## config.mk

```make
export PLATFORM = asap7
export DESIGN_NAME = stopwatch_ctrl
export DESIGN_NICKNAME = d
export VERILOG_FILES = /design/src/rtl/stopwatch_pkg.sv /design/src/rtl/btn_debounce.sv /design/src/rtl/stopwatch_ctrl.sv
export SDC_FILE = /design/constraint.sdc
export NUM_CORES = 1
export LEC_CHECK = 0
export ABC_AREA = 1
export BUFFER_PORTS_ARGS = -buffer_cell BUFx2_ASAP7_75t_R
export CAP_MARGIN = 40
export CORE_MARGIN = 1
export CORE_UTILIZATION = 60
export CORNER = WC
export DETAILED_ROUTE_END_ITERATION = 8
export GPL_TIMING_DRIVEN = 0
export PLACE_DENSITY = 0.8
export SLEW_MARGIN = 0
export SYNTH_ARGS = -nofsm -noshare
export SYNTH_HDL_FRONTEND = slang
export SYNTH_SLANG_ARGS = --single-unit
```

## constraint.sdc

```tcl
# times in ps, capacitances in fF
create_clock -name clk -period 552 [get_ports clk]
set_clock_uncertainty 10 [all_clocks]
set_input_delay 27.6 -clock clk [delete_from_list [all_inputs] [get_ports clk]]
set_output_delay 27.6 -clock clk [all_outputs]
set_load 1 [all_outputs]
```

## src/rtl/stopwatch_pkg.sv

```systemverilog
// stopwatch_pkg: shared control-state type and default timing constants for the stopwatch
package stopwatch_pkg;
  typedef enum logic [1:0] {IDLE, RUN, PAUSE, DONE} ctrl_state_t;
  localparam int TICK_DIV_DEF = 50_000_000;
  localparam int DEBOUNCE_CYC_DEF = 1_000_000;
endpackage

```

## src/rtl/btn_debounce.sv

```systemverilog
// btn_debounce: 2-flop synchronizer, stable-level debouncer and one-cycle press pulse on rising edge
module btn_debounce
  import stopwatch_pkg::*;
#(
  parameter int DEBOUNCE_CYC = DEBOUNCE_CYC_DEF
) (
  input  logic clk,
  input  logic reset,
  input  logic raw,
  output logic press
);
  localparam int CW = $clog2(DEBOUNCE_CYC + 1);
  localparam logic [CW-1:0] LAST = CW'(DEBOUNCE_CYC - 1);
  logic s1, s2, level;
  logic [CW-1:0] cnt;
  always_ff @(posedge clk or negedge reset)
    if (!reset) begin
      s1 <= 1'b0;
      s2 <= 1'b0;
      level <= 1'b0;
      cnt <= '0;
      press <= 1'b0;
    end else begin
      s1 <= raw;
      s2 <= s1;
      press <= 1'b0;
      // any cycle that agrees with the accepted level restarts the stability count
      if (s2 == level) cnt <= '0;
      else if (cnt == LAST) begin
        level <= s2;
        cnt <= '0;
        press <= s2;
      end else cnt <= cnt + 1'b1;
    end
endmodule

```

## src/rtl/stopwatch_ctrl.sv

```systemverilog
// stopwatch_ctrl: debounced buttons, IDLE/RUN/PAUSE/DONE control and count-tick prescaler
// feeding the seconds-digit chain.
module stopwatch_ctrl
  import stopwatch_pkg::*;
#(
  parameter int TICK_DIV = TICK_DIV_DEF,
  parameter int DEBOUNCE_CYC = DEBOUNCE_CYC_DEF
) (
  input  logic clk,
  input  logic reset,
  input  logic btn_start,
  input  logic btn_clear,
  input  logic sw_mode,
  input  logic all_zero,
  output logic start,
  output logic ups,
  output logic clr,
  output logic running,
  output logic done
);
  localparam int PW = $clog2(TICK_DIV);
  localparam logic [PW-1:0] LAST = PW'(TICK_DIV - 1);
  ctrl_state_t state;
  logic [PW-1:0] presc;
  logic mode_s1, mode_s2, start_press, clear_press;
  btn_debounce #(.DEBOUNCE_CYC(DEBOUNCE_CYC)) u_start (
    .clk(clk), .reset(reset), .raw(btn_start), .press(start_press)
  );
  btn_debounce #(.DEBOUNCE_CYC(DEBOUNCE_CYC)) u_clear (
    .clk(clk), .reset(reset), .raw(btn_clear), .press(clear_press)
  );
  always_ff @(posedge clk or negedge reset)
    if (!reset) begin
      state <= IDLE;
      presc <= '0;
      mode_s1 <= 1'b0;
      mode_s2 <= 1'b0;
      start <= 1'b0;
      ups <= 1'b1;
      clr <= 1'b0;
      running <= 1'b0;
      done <= 1'b0;
    end else begin
      mode_s1 <= sw_mode;
      mode_s2 <= mode_s1;
      if (state == IDLE) ups <= mode_s2;
      start <= 1'b0;
      clr <= 1'b0;
      if (clear_press) begin
        state <= IDLE;
        presc <= '0;
        clr <= 1'b1;
        running <= 1'b0;
        done <= 1'b0;
      end else
        case (state)
          IDLE: begin
            presc <= '0;
            if (start_press && (ups || !all_zero)) begin
              state <= RUN;
              running <= 1'b1;
            end
          end
          RUN:
            // reaching zero on a down-count wins over both a press and a due tick
            if (!ups && all_zero) begin
              state <= DONE;
              presc <= '0;
              running <= 1'b0;
              done <= 1'b1;
            end else if (start_press) begin
              state <= PAUSE;
              running <= 1'b0;
            end else begin
              presc <= (presc == LAST) ? '0 : presc + 1'b1;
              start <= presc == LAST;
            end
          PAUSE:
            if (start_press) begin
              state <= RUN;
              running <= 1'b1;
            end
          DONE: presc <= '0;
        endcase
    end
endmodule

```

[After elaboration in Yosys (flattened, before gate mapping)]
Index checks and enable logic that the tools add are counted.
Cells by class
  equal/unequal tests: 12
  bitwise gates (word level): 2
  mux-type cells: 33
  add/subtract/negate cells: 3
  reduce and logical (&&, ||, !) cells: 16
Operators by type and width (count)
  $mux 26: 4
  $mux 20: 4
  $pmux 26 s2: 1
  $add 20x1->20 const B: 2
  $eq 20x20->1 const B: 2
  $add 26x1->26 const B: 1
  $eq 26x26->1 const B: 1
  $mux 1: 17
  $mux 2: 5
  $reduce_and 2->1: 4
  $ne 3x1->1 const B: 2
  $pmux 2 s3: 1
  $eq 2x2->1 const B: 2
  $ne 4x2->1 const B: 1
  $ne 4x3->1 const B: 1
  $reduce_and 4->1: 1
  $reduce_bool 2->1: 2
  $reduce_bool 4->1: 1
  $pmux 1 s3: 1
  $reduce_bool 3->1: 1
  $eq 1x1->1: 2
  $eq 2x1->1 const B: 1
  $logic_and 1x1->1: 2
  $logic_not 1->1: 2
  other kinds (4): 5
Word-level totals
  bits of input ports: 6
  logic and storage cells: 85
  output and inout port bits: 5
  register bits after elaboration: 83

[Depth between registers and ports, before layout]
Gate-level depths: netlist of run 1.
  word-level depth: 6
  mapped depth: 10
  mapped depth without buffers: 9

[Cells and area by module]
From an unflattened synthesis of run 1, not the netlist that was laid out.
Second synthesis, totals
  cells, all modules: 550
  area, all modules: 74.825 µm²
Modules (own cells, without submodules)
  btn_debounce: cells each 154, sequential area each 9.098 µm², area an instance 21.433 µm², times used 2
  stopwatch_ctrl: cells each 242, sequential area each 13.268 µm², area an instance 31.959 µm², times used 1

[Worst setup path before layout of run 1]
No wires, ideal clock.
  path kind: register to register
  start: reg state[1]
  end: reg presc[20]
  data arrival time: 415.9 ps
  required time: 507.5 ps
  clock period less this slack: 460.4 ps
  buffers on the path: 0
  setup time: 34.5 ps
  slack: 91.6 ps
  cell stages (with the launch flop): 9
  cells stage by stage: DFFASRHQNx1 > INVx3 > NOR2x2 > NAND3x1 > OAI21x1 > NOR2x1 > NAND3x1 > NAND2x1 > NOR2x2
Between the ends
  cells in the longest elaborated chain, start to end: 4
  elaborated cells on any way between the ends: 9
  those cells by class: 3 x eq/ne; 2 x mux; 4 x reduce/logical
Ends and longest elaborated chain
  start: declaration: line stopwatch_ctrl.sv:23  | ctrl_state_t state;
  start signal: assignment: line stopwatch_ctrl.sv:34  | state <= IDLE;
  start signal: assignment: line stopwatch_ctrl.sv:50  | state <= IDLE;
  start signal: assignment: line stopwatch_ctrl.sv:60  | state <= RUN;
  $eq 2x2->1 / $logic_not 2->1 (equally long branches): line stopwatch_ctrl.sv:56  | case (state)
  $reduce_or 2->1 (no source line)
  $pmux 26 s2 / $reduce_bool 3->1 (equally long branches)
  $mux 26 / $reduce_and 2->1 (equally long branches)
  end signal: assignment: line stopwatch_ctrl.sv:75  | presc <= (presc == LAST) ? '0 : presc + 1'b1;
  end: declaration: line stopwatch_ctrl.sv:24  | logic [PW-1:0] presc;
Several ways; a longest one is shown, not always the timed one.
A chain may end at the register's enable or synchronous reset.

[Worst setup path after layout of run 1]
Same ends and word-level chain as after synthesis.

==> results of run 1 <==
Yosys cell counts:
master | number | area, µm²
DFFASRHQNx1 | 83 | 31.5
INVx1 | 82 | 3.59
NAND2x1 | 66 | 5.77
NOR2x1 | 51 | 4.46
AND3x1 | 43 | 3.76
OAI21x1 | 24 | 2.80
AOI21x1 | 23 | 2.68
AND2x2 | 21 | 1.84
AO21x1 | 19 | 1.66
NAND3x1 | 13 | 2.08
OA21x2 | 11 | 1.12
NOR2x2 | 8 | 1.17
OR3x1 | 8 | 0.700
AND4x1 | 7 | 0.714
NOR3x1 | 6 | 0.962
OR4x1 | 6 | 0.612
AOI211x1 | 4 | 0.700
OR2x2 | 4 | 0.350
NAND2x2 | 2 | 0.292
XNOR2x2 | 2 | 0.321
AND3x2 | 1 | 0.102
AND5x1 | 1 | 0.117
BUFx12f | 1 | 0.262
BUFx4f | 1 | 0.117
BUFx6f | 1 | 0.146
INVx3 | 1 | 0.0729
INVx5 | 1 | 0.102
OAI22x1 | 1 | 0.146
TIEHIx1 | 1 | 0.0437
XOR2x2 | 1 | 0.160
logic make-up after synthesis:
| family | after synthesis |
|---|---|
| XOR/XNOR | 3 |
| buffers and inverters | 87 |
| AO/OA/AOI/OAI | 82 |
| flip-flops | 83 |
| other | 1 |
| AND/OR/NAND/NOR | 237 |
routing by layer:
| metal | up-vias | global-route usage, % | share of wire [%] |
|---|---|---|---|
| M6 | 0 | 0 | 0 |
| M2 | 2478 | 19.4 | 39 |
| M3 | 164 | 17.6 | 53 |
| M1 | 1742 | - | - |
| M5 | 0 | 2.64 | 1.7 |
| M4 | 15 | 1.42 | 7.0 |
| M7 | - | 0 | 0 |
flip-flops by register name (all words and copies together) (netlist names), 2 cells and up:
signal,cells
state,2
u_clear.cnt,20
u_start.cnt,20
presc,26
cell usage in the layout, fill, tap and decap left out, drive strengths merged:
master     netlist  routed
AO21            19      19
AND4             7       7
INV             84      87
XOR2             1       1
DFFASRHQN       83      83
AND3            44      44
BUF              3      45
OR3              8       8
OR2              4       4
NAND3           13      13
AOI21           23      23
NOR3             6       6
XNOR2            2       2
OAI22            1       1
TIEHI            1      83
OR4              6       6
AND5             1       1
AOI211           4       4
OA21            11      11
NAND2           68      68
NOR2            59      59
AND2            21      21
OAI21           24      24
final timing paths:
kind,from,to,slack [ps],depth (start not counted)
setup / recovery,state[1],presc[20],40,8
hold / removal,all_zero,done,4,4
setup reg to reg,state[1],presc[20],40,8
max in group asynchronous,reset,u_clear.cnt[13],448,5
hold reg to reg,mode_s1,mode_s2,57,1
min in group asynchronous,reset,presc[19],21,5
report_power, final:
| group | leakage, nW | internal (mW) | switching, mW |
|---|---|---|---|
| clock | 30.2 | 0.0417 | 0.0468 |
| sequential | 158 | 0.0813 | 0.000869 |
| combinational | 552 | 0.00446 | 0.00929 |
worst max-delay path: cells and delay by family, from the launching register on:
kind                   cells  cell delay [ps]
and+or+nand+nor            6              213
buffers and inverters      1               29
AOI/OAI and AO/OA          1               94
DFF                        1              134
what timing repair did:
item,4_1_cts,5_1_grt
hold buffers,17,0
gates resized for setup,0,0
hold endpoints to repair,87,0
final cells by class:
class,count,area (µm²),area share (%)
Multi-Input combinational cell,322,32.5,41.4
Sequential cell,83,31.5,40.0
Inverter,84,3.76,4.79
Tie cell,83,3.63,4.62
Timing Repair Buffer,29,2.64,3.36
Tap cell,78,2.27,2.89
Clock buffer,13,1.55,1.97
Buffer,3,0.525,0.668
Clock inverter,3,0.233,0.297
per-stage QoR:
stage / setup slack [ps] / std cells / cell area (µm²)
after floorplan: 91.6 / 575 / 71.9
after global placement: 52.7 / 663 / 74.9
after detailed placement: 45.8 / 665 / 75.6
after CTS: 39.5 / 698 / 78.6
after global routing: 19.4 / 698 / 78.6
final: 40.4 / 698 / 78.6
==> impl_metrics.tcl, run 1 <==
set metrics [dict create \
    m2_length_um 406 \
    numCtsBuffers 9 \
    fin_crit_ps 512 \
    yosys.area_share.xor_xnor_pct 0.704 \
    final-hold-violation-count 0 \
    power_uw 185 \
    cp_cell_sequence "INVx3 > NOR2x2 > NAND3x1 > OAI21x1 > NOR2x1 > NAND3x1 > NAND2x1 > NOR2x2" \
    critPathKind "reg -> reg" \
    drt-total-wl_um 1050 \
    root_buffer "BUFx4" \
    dieArea_um2 161 \
    dp_hpwl_um 788 \
    start_util_pct 61.0 \
    grt_pass1_vias 4055 \
    max_freq_mhz 1950 \
    synthDistinctLibCells 30 \
    holdWs_ps 3.55 \
    track_usage_pct 8.38 \
    htreeDepth 3 \
    setup_viol 0 \
    yosys.area_share.simple_pct 33.6 \
    ir_drop_mv 1.54 \
    synth-compound-area-share_pct 13.3 \
    fp.coreArea_um2 112 \
    wl_per_cell_um 1.51 \
    cp-end-kind "register" \
    crit_slowest_cell "DFFASRHQNx1" \
    grt_max_degree 42 \
    rows 39 \
    path_clk_slew_ps 38 \
    cp-start-kind "register" \
    worst_slew_pin_slew_ps 195 \
    syn-cell-area_um2 68.3 \
    clock_latency_ps 93 \
    syn2layout_area_growth_pct 15.0 \
    worstHoldPathType "in -> reg" \
    drtAntennaViolNets 0 \
    final_core_util_pct 70.2 \
    cpPeakStageDelay_ps 134 \
    arrival_ps 567 \
    max-cap-violations 0 \
    synth.avg_cell_area_um2 0.139 \
    synth_cells 493 \
    synth-seq-area-share_pct 46.1 \
    wl_m3_um 553 \
    cts_sinks 83 \
    fillCellCount 585 \
    power_density_nw_per_um2 2360 \
    drtIter0Drc 54 \
    status "finished, final reports clean" \
    die_h_um 12.7 \
    postCtsSetupBuffers 0 \
    dr.pass1.iters 3 \
    vias 4399 \
    path_max_fanout 10 \
    rsz0062_at_grt "no" \
    leakagePower_nw 740 \
    io_pins 11 \
    timing.setup.tns_ps 0 \
    report.final.slew_viol_count 0 \
    slew_headroom_pct 38.9 \
    wl_m4_um 74 \
    clk_path_buf_depth 2 \
    synth_comb_area_leader "simple AND/OR/NAND/NOR gates" \
    finalCritPeriodShare_pct 92.7 \
    grt.overflow.total 0 \
    synth-seq-cells 83 \
    yosys_warnings 1 \
    cp.required_ps 607 \
    io_buffers 10 \
    drc_errors 0 \
    grt_first_pass_wirelength_um 1790 \
    diodes 0 \
    finalNetCount 621 \
    synth_fa_ha_area_share_pct 0 \
    viasPerCell 6.30 \
    die_x_um 12.7 \
    post_route_cells_drive_above_1_share_pct 16.1 \
    tritoncts "done" \
    routabilityCongestion 0.530 \
]
Note: power is estimated with default switching activity, not from simulation.
==> run 2: changes to the inputs <==
- ABC_AREA: 1 -> unset
==> impl_metrics.tcl, run 2 <==
set metrics [dict create \
    max-cap-violations 0 \
    wl_m3_um 510 \
    tritoncts "done" \
    ir_drop_mv 1.01 \
    syn2layout_area_growth_pct 17.6 \
    multiInputGateArea_um2 26.4 \
    dieArea_um2 147 \
    viasPerCell 6.66 \
    top_register "presc" \
    post_route_cells_drive_above_1_share_pct 26.7 \
    numCtsBuffers 9 \
    fp.coreArea_um2 100 \
    synth_flop_cell "DFFASRHQNx1" \
    path_clk_slew_ps 65 \
    synthDistinctLibCells 29 \
    grt.overflow.total 0 \
    wl_per_cell_um 1.59 \
    synth.top_cell.area_share_pct 51.2 \
    grt_first_pass_wirelength_um 1670 \
    synth-seq-cells 83 \
    clock_latency_ps 103 \
    finalNetCount 536 \
    m2_length_um 367 \
    die_h_um 12.1 \
    async_flop_share_pct 100 \
    syn-cell-area_um2 61.5 \
    leakagePower_nw 729 \
    rows 37 \
    dr.pass1.iters 4 \
    final-hold-violation-count 0 \
    power_density_nw_per_um2 2500 \
    status "finished, final reports clean" \
    io_pins 11 \
    dpl_worst_slack_ps 5.36 \
    clk_path_buf_depth 2 \
    rrSetupSlack_ps 9 \
    cp-start-kind "register" \
    max_freq_mhz 1840 \
    wl_m4_um 79 \
    synth_area_leaders "DFFASRHQNx1 51%, AND3x1 6.5%, OR3x1 4.0%, NAND2x1 3.7%, OR4x1 3.7%" \
    setup_viol 0 \
    cp-end-kind "register" \
    die_x_um 12.1 \
    htreeDepth 3 \
    drc_errors 0 \
    grt_pass1_vias 3773 \
    largest_reg_flops 26 \
    io_buffers 10 \
    root_buffer "BUFx2" \
    drt-total-wl_um 970 \
    path_max_fanout 9 \
    arrival_ps 634 \
    cts_sinks 83 \
    start_util_pct 61.3 \
    power_uw 180 \
    grt_max_degree 33 \
    layout_setup_ws_ps 9.39 \
    worst_slew_pin_slew_ps 168 \
    finalCritPeriodShare_pct 98.3 \
    vias 4055 \
    fillCellCount 502 \
    cp.required_ps 643 \
    top_regs "presc: 26 flops, u_clear.cnt: 20 flops, u_start.cnt: 20 flops" \
    diodes 0 \
    fin_crit_ps 543 \
    regArea_um2 31.5 \
    critPathKind "reg -> reg" \
    worstHoldPathType "in -> reg" \
    drtAntennaViolNets 0 \
    synth.most_common_cell "DFFASRHQNx1" \
    slew_headroom_pct 47.4 \
    drtIter0Drc 77 \
    final_core_util_pct 72.0 \
    yosys_warnings 1 \
    synth_cells 397 \
    dp_hpwl_um 678 \
    report.final.slew_viol_count 0 \
    routabilityCongestion 0.571 \
    synth_commonest_cells "83 x DFFASRHQNx1, 46 x AND3x1, 39 x INVx1" \
    track_usage_pct 8.36 \
    mostFrequentLayoutCells "83 x DFFASRHQNx1, 83 x TIEHIx1, 55 x BUFx2" \
    synth.avg_cell_area_um2 0.155 \
    synth-seq-area-share_pct 51.2 \
    synth_top_area_cell "DFFASRHQNx1" \
]
## run 2: cell count changes after synthesis, sizes merged, moves of 11 or more
cell   previous run  this run
XOR2              1        12
INV              84        39
AOI21            23         5
NAND3            13         0
BUF               3        19
OR4               6        22
AO21             19         5
NAND2            68        26
NOR2             59        10
OR3               8        28
## run 2: worst max-delay path: stages, from the launching register on
cell and delay, ps:
DFFASRHQNx1 120, OR4x1 90, OR3x1 61, OR4x1 61, BUFx3 42, OR4x1 68
OA211x2 62, BUFx6f 27
## run 2: through the flow
step | std cells | TNS [ps] | hold WS, ps | cell area, µm²
global placement | 563 | 0 | 24.4 | 67.9
global route | 609 | -0.906 | 3.32 | 72.3
CTS | 601 | 0 | 1.68 | 71.7
finish | 609 | 0 | 15.0 | 72.3
detailed placement | 565 | 0 | 24.5 | 68.6
floorplan | 479 | 0 | -25.2 | 65.1
## run 2: layer usage
metal / part of all wire [%] / up-vias / track usage [%]
M7: 0 / - / 0
M2: 38 / 2276 / 19.9
M1: - / 1561 / -
M6: 0 / 0 / 0
M3: 53 / 204 / 17.3
M5: 1.3 / 0 / 1.81
M4: 8.1 / 14 / 1.99
## run 2: layout make-up
type | instances | area share, %
buffer | 19 | 2.52
clock buffer | 12 | 1.72
clock inverter | 4 | 0.504
inverter | 39 | 2.36
multi-input combinational | 255 | 36.6
sequential | 83 | 43.5
tap | 74 | 2.99
tie | 83 | 5.02
timing repair buffer | 40 | 4.76
## run 2: power by group
group | total [mW] | internal [mW] | leakage, nW | switching [mW]
sequential | 0.0832 | 0.0820 | 159 | 0.00106
combinational | 0.0151 | 0.00551 | 543 | 0.00909
clock | 0.0820 | 0.0331 | 26.3 | 0.0489
total | 0.180 | 0.121 | 729 | 0.0591
## run 2: final timing paths
kind | start | endpoint | cells past startpoint
worst max register to register | presc[6] | presc[21] | 7
min in group asynchronous | reset | presc[13] | 6
worst min register to register | mode_s1 | mode_s2 | 1
worst min-delay path | btn_start | u_start.s1 | 5
worst max-delay path | presc[6] | presc[21] | 7
max in group asynchronous | reset | u_start.cnt[0] | 6
## run 2: cell families (layout without fill, tap and decap cells)
logic type	Yosys count	after routing	synth area share, %
flip-flops	83	83	51.2
XOR/XNOR	17	17	4.44
AND/OR/NAND/NOR	188	188	28.4
AO/OA/AOI/OAI	50	50	10.2
buffers and inverters	58	114	5.74
other	1	83	0.0712
## run 2: repair_timing
action,in CTS,in global routing
endpoints found under the setup margin,2,6
hold buffers,18,2
setup buffers,2,6
resized for setup,0,0
pin swaps,0,1
endpoints found under the hold margin,90,15
==> run 3: changes to the inputs <==
- SYNTH_HIERARCHICAL: unset -> 1
- SYNTH_MINIMUM_KEEP_SIZE: unset -> 0
==> impl_metrics.tcl, run 3 <==
set metrics [dict create \
    synth_top_area_cell "DFFASRHQNx1" \
    post_cts_resized 0 \
    dp_hpwl_um 710 \
    die_x_um 12.2 \
    max-cap-violations 0 \
    synth_cells 408 \
    cts_sinks 83 \
    synth-seq-cells 83 \
    power_density_nw_per_um2 2520 \
    setup_viol 0 \
    worstHoldPathType "in -> reg" \
    routabilityCongestion 0.511 \
    grt_first_pass_wirelength_um 1720 \
    start_util_pct 61.5 \
    hold_start "sw_mode" \
    diodes 0 \
    vias 4089 \
    grt.overflow.total 0 \
    wl_per_cell_um 1.63 \
    synth.most_common_cell "DFFASRHQNx1" \
    syn2layout_area_growth_pct 17.0 \
    synth_flop_cell "DFFASRHQNx1" \
    post_route_cells_drive_above_1_share_pct 27.6 \
    reg2reg_depth 7 \
    report.final.slew_viol_count 0 \
    yosys_warnings 34 \
    leakagePower_nw 754 \
    fp.coreArea_um2 101 \
    io_buffers 10 \
    fillCellCount 537 \
    top_regs "presc: 26 flops, u_clear/cnt: 20 flops, u_start/cnt: 20 flops" \
    rsz0062_at_grt "no" \
    final-hold-violation-count 0 \
    htreeDepth 3 \
    synth_area_leaders "DFFASRHQNx1 50%, AND3x1 5.3%, OR4x1 4.7%, OAI21x1 4.1%, OR3x1 3.6%" \
    r2r-end "presc[25]" \
    cp.required_ps 615 \
    track_usage_pct 8.58 \
    tritoncts "done" \
    synth-seq-area-share_pct 50.4 \
    numPlacedInstances 574 \
    ir_drop_mv 1.22 \
    drc_errors 0 \
    path_clk_slew_ps 60 \
    synth_commonest_cells "83 x DFFASRHQNx1, 50 x INVx1, 38 x AND3x1" \
    cp-start-kind "register" \
    mostFrequentLayoutCells "83 x DFFASRHQNx1, 83 x TIEHIx1, 50 x INVx1" \
    max_freq_mhz 1890 \
    rrSetupSlack_ps 23 \
    cp-end-kind "register" \
    rows 37 \
    drt-total-wl_um 998 \
    top_register "presc" \
    syn-cell-area_um2 62.4 \
    drtAntennaViolNets 0 \
    io_pins 11 \
    largest_reg_flops 26 \
    finalNetCount 541 \
    worst_slew_pin_slew_ps 138 \
    synth.avg_cell_area_um2 0.153 \
    dieArea_um2 149 \
    slew_headroom_pct 56.9 \
    numCtsBuffers 9 \
    root_buffer "BUFx2" \
    viasPerCell 6.66 \
    path_max_fanout 6 \
    finalNonFillerCells 614 \
    clk_path_buf_depth 2 \
    holdPathStages 5 \
    clock_latency_ps 99 \
    grt_max_degree 38 \
    dr.pass1.iters 3 \
    regToRegStartpoint "presc[1]" \
    die_h_um 12.2 \
    critPathKind "reg -> reg" \
    synthDistinctLibCells 34 \
    status "finished, final reports clean" \
    grt_pass1_vias 3811 \
    drtIter0Drc 123 \
    fin_crit_ps 529 \
    holdPathEnd "mode_s1" \
    async_flop_share_pct 100 \
    synth.top_cell.area_share_pct 50.4 \
    finalCritPeriodShare_pct 95.9 \
    final_core_util_pct 72.0 \
    arrival_ps 593 \
]
[run 3: cell count changes after synthesis, sizes merged, moves of 5 or more]
cell,previous run,this run
NAND2,26,19
AND3,46,41
AND2,21,13
OR4,22,33
OA211,8,3
OR2,11,17
OR5,10,2
AND4,9,20
INV,39,50
[run 3: repair_timing]
item                                    4_1_cts  5_1_grt
hold endpoints to repair                     90        0
hold buffers                                 18        0
setup buffers                                 5        0
endpoints found under the setup margin        7        0
[run 3: area by class of cell]
class / count / area [µm²] / share of cell area (%)
tap: 74 / 2.16 / 2.96
buffer: 15 / 1.62 / 2.22
timing repair buffer: 35 / 3.08 / 4.21
inverter: 50 / 2.19 / 3.00
multi-input combinational: 258 / 27.1 / 37.1
sequential: 83 / 31.5 / 43.1
clock buffer: 14 / 1.59 / 2.18
tie: 83 / 3.63 / 4.97
clock inverter: 2 / 0.160 / 0.220
[run 3: kinds of logic after synthesis]
group	synth area share, %
flip-flops	50.4
buffers and inverters	6.10
AND/OR/NAND/NOR	29.5
AO/OA/AOI/OAI	9.34
XOR/XNOR	4.39
other	0.210
[run 3: per-layer routing]
layer  track usage (%)  wire length [µm]  part of all wire (%)  up-vias
M1                   -                 -                     -     1583
M2                19.3               376                    38     2302
M3                18.7               540                    54      188
M4                1.50                63                   6.3       16
M5                2.40                16                   1.6        0
M6                   0                 0                     0        0
M7                   0                 0                     0        -
[run 3: power by group]
part,internal [mW],total [mW],switching [mW]
Sequential,0.0812,0.0831,0.00173
Combinational,0.00539,0.0145,0.00853
Clock,0.0404,0.0864,0.0459
Total,0.127,0.184,0.0562
[run 3: stage by stage]
step | hold WS [ps] | power, mW | area, µm² | worst slack, ps | setup TNS [ps]
2_1_floorplan | -25.2 | 0.0936 | 65.9 | 7.12 | 0
3_3_place_gp | 24.3 | 0.0972 | 68.8 | -15.4 | -32.5
3_5_place_dp | 24.5 | 0.0985 | 69.5 | -17.1 | -45.4
4_1_cts | 6.96 | 0.185 | 73.0 | 24.3 | 0
5_1_grt | 2.97 | 0.190 | 73.0 | 3.22 | 0
6_report | 12.5 | 0.184 | 73.0 | 22.5 | 0
[run 3: worst max path at each step]
stage | startpoint | to | slack [ps] | depth (start not counted)
floorplan | presc[0] | presc[16] | 7 | 6
global placement | presc[0] | presc[16] | -15 | 6
detailed placement | presc[0] | presc[16] | -17 | 6
CTS | presc[3] | presc[16] | 24 | 6
global route | state[0] | presc[17] | 3 | 8
finish | presc[1] | presc[25] | 23 | 7
[run 3: critical path: stages (launching register included)]
cell	delay [ps]
DFFASRHQNx1	105
OR4x1	74
OR4x1	67
BUFx2	44
OR4x1	75
OR4x1	74
XNOR2x1	23
AND2x2	32
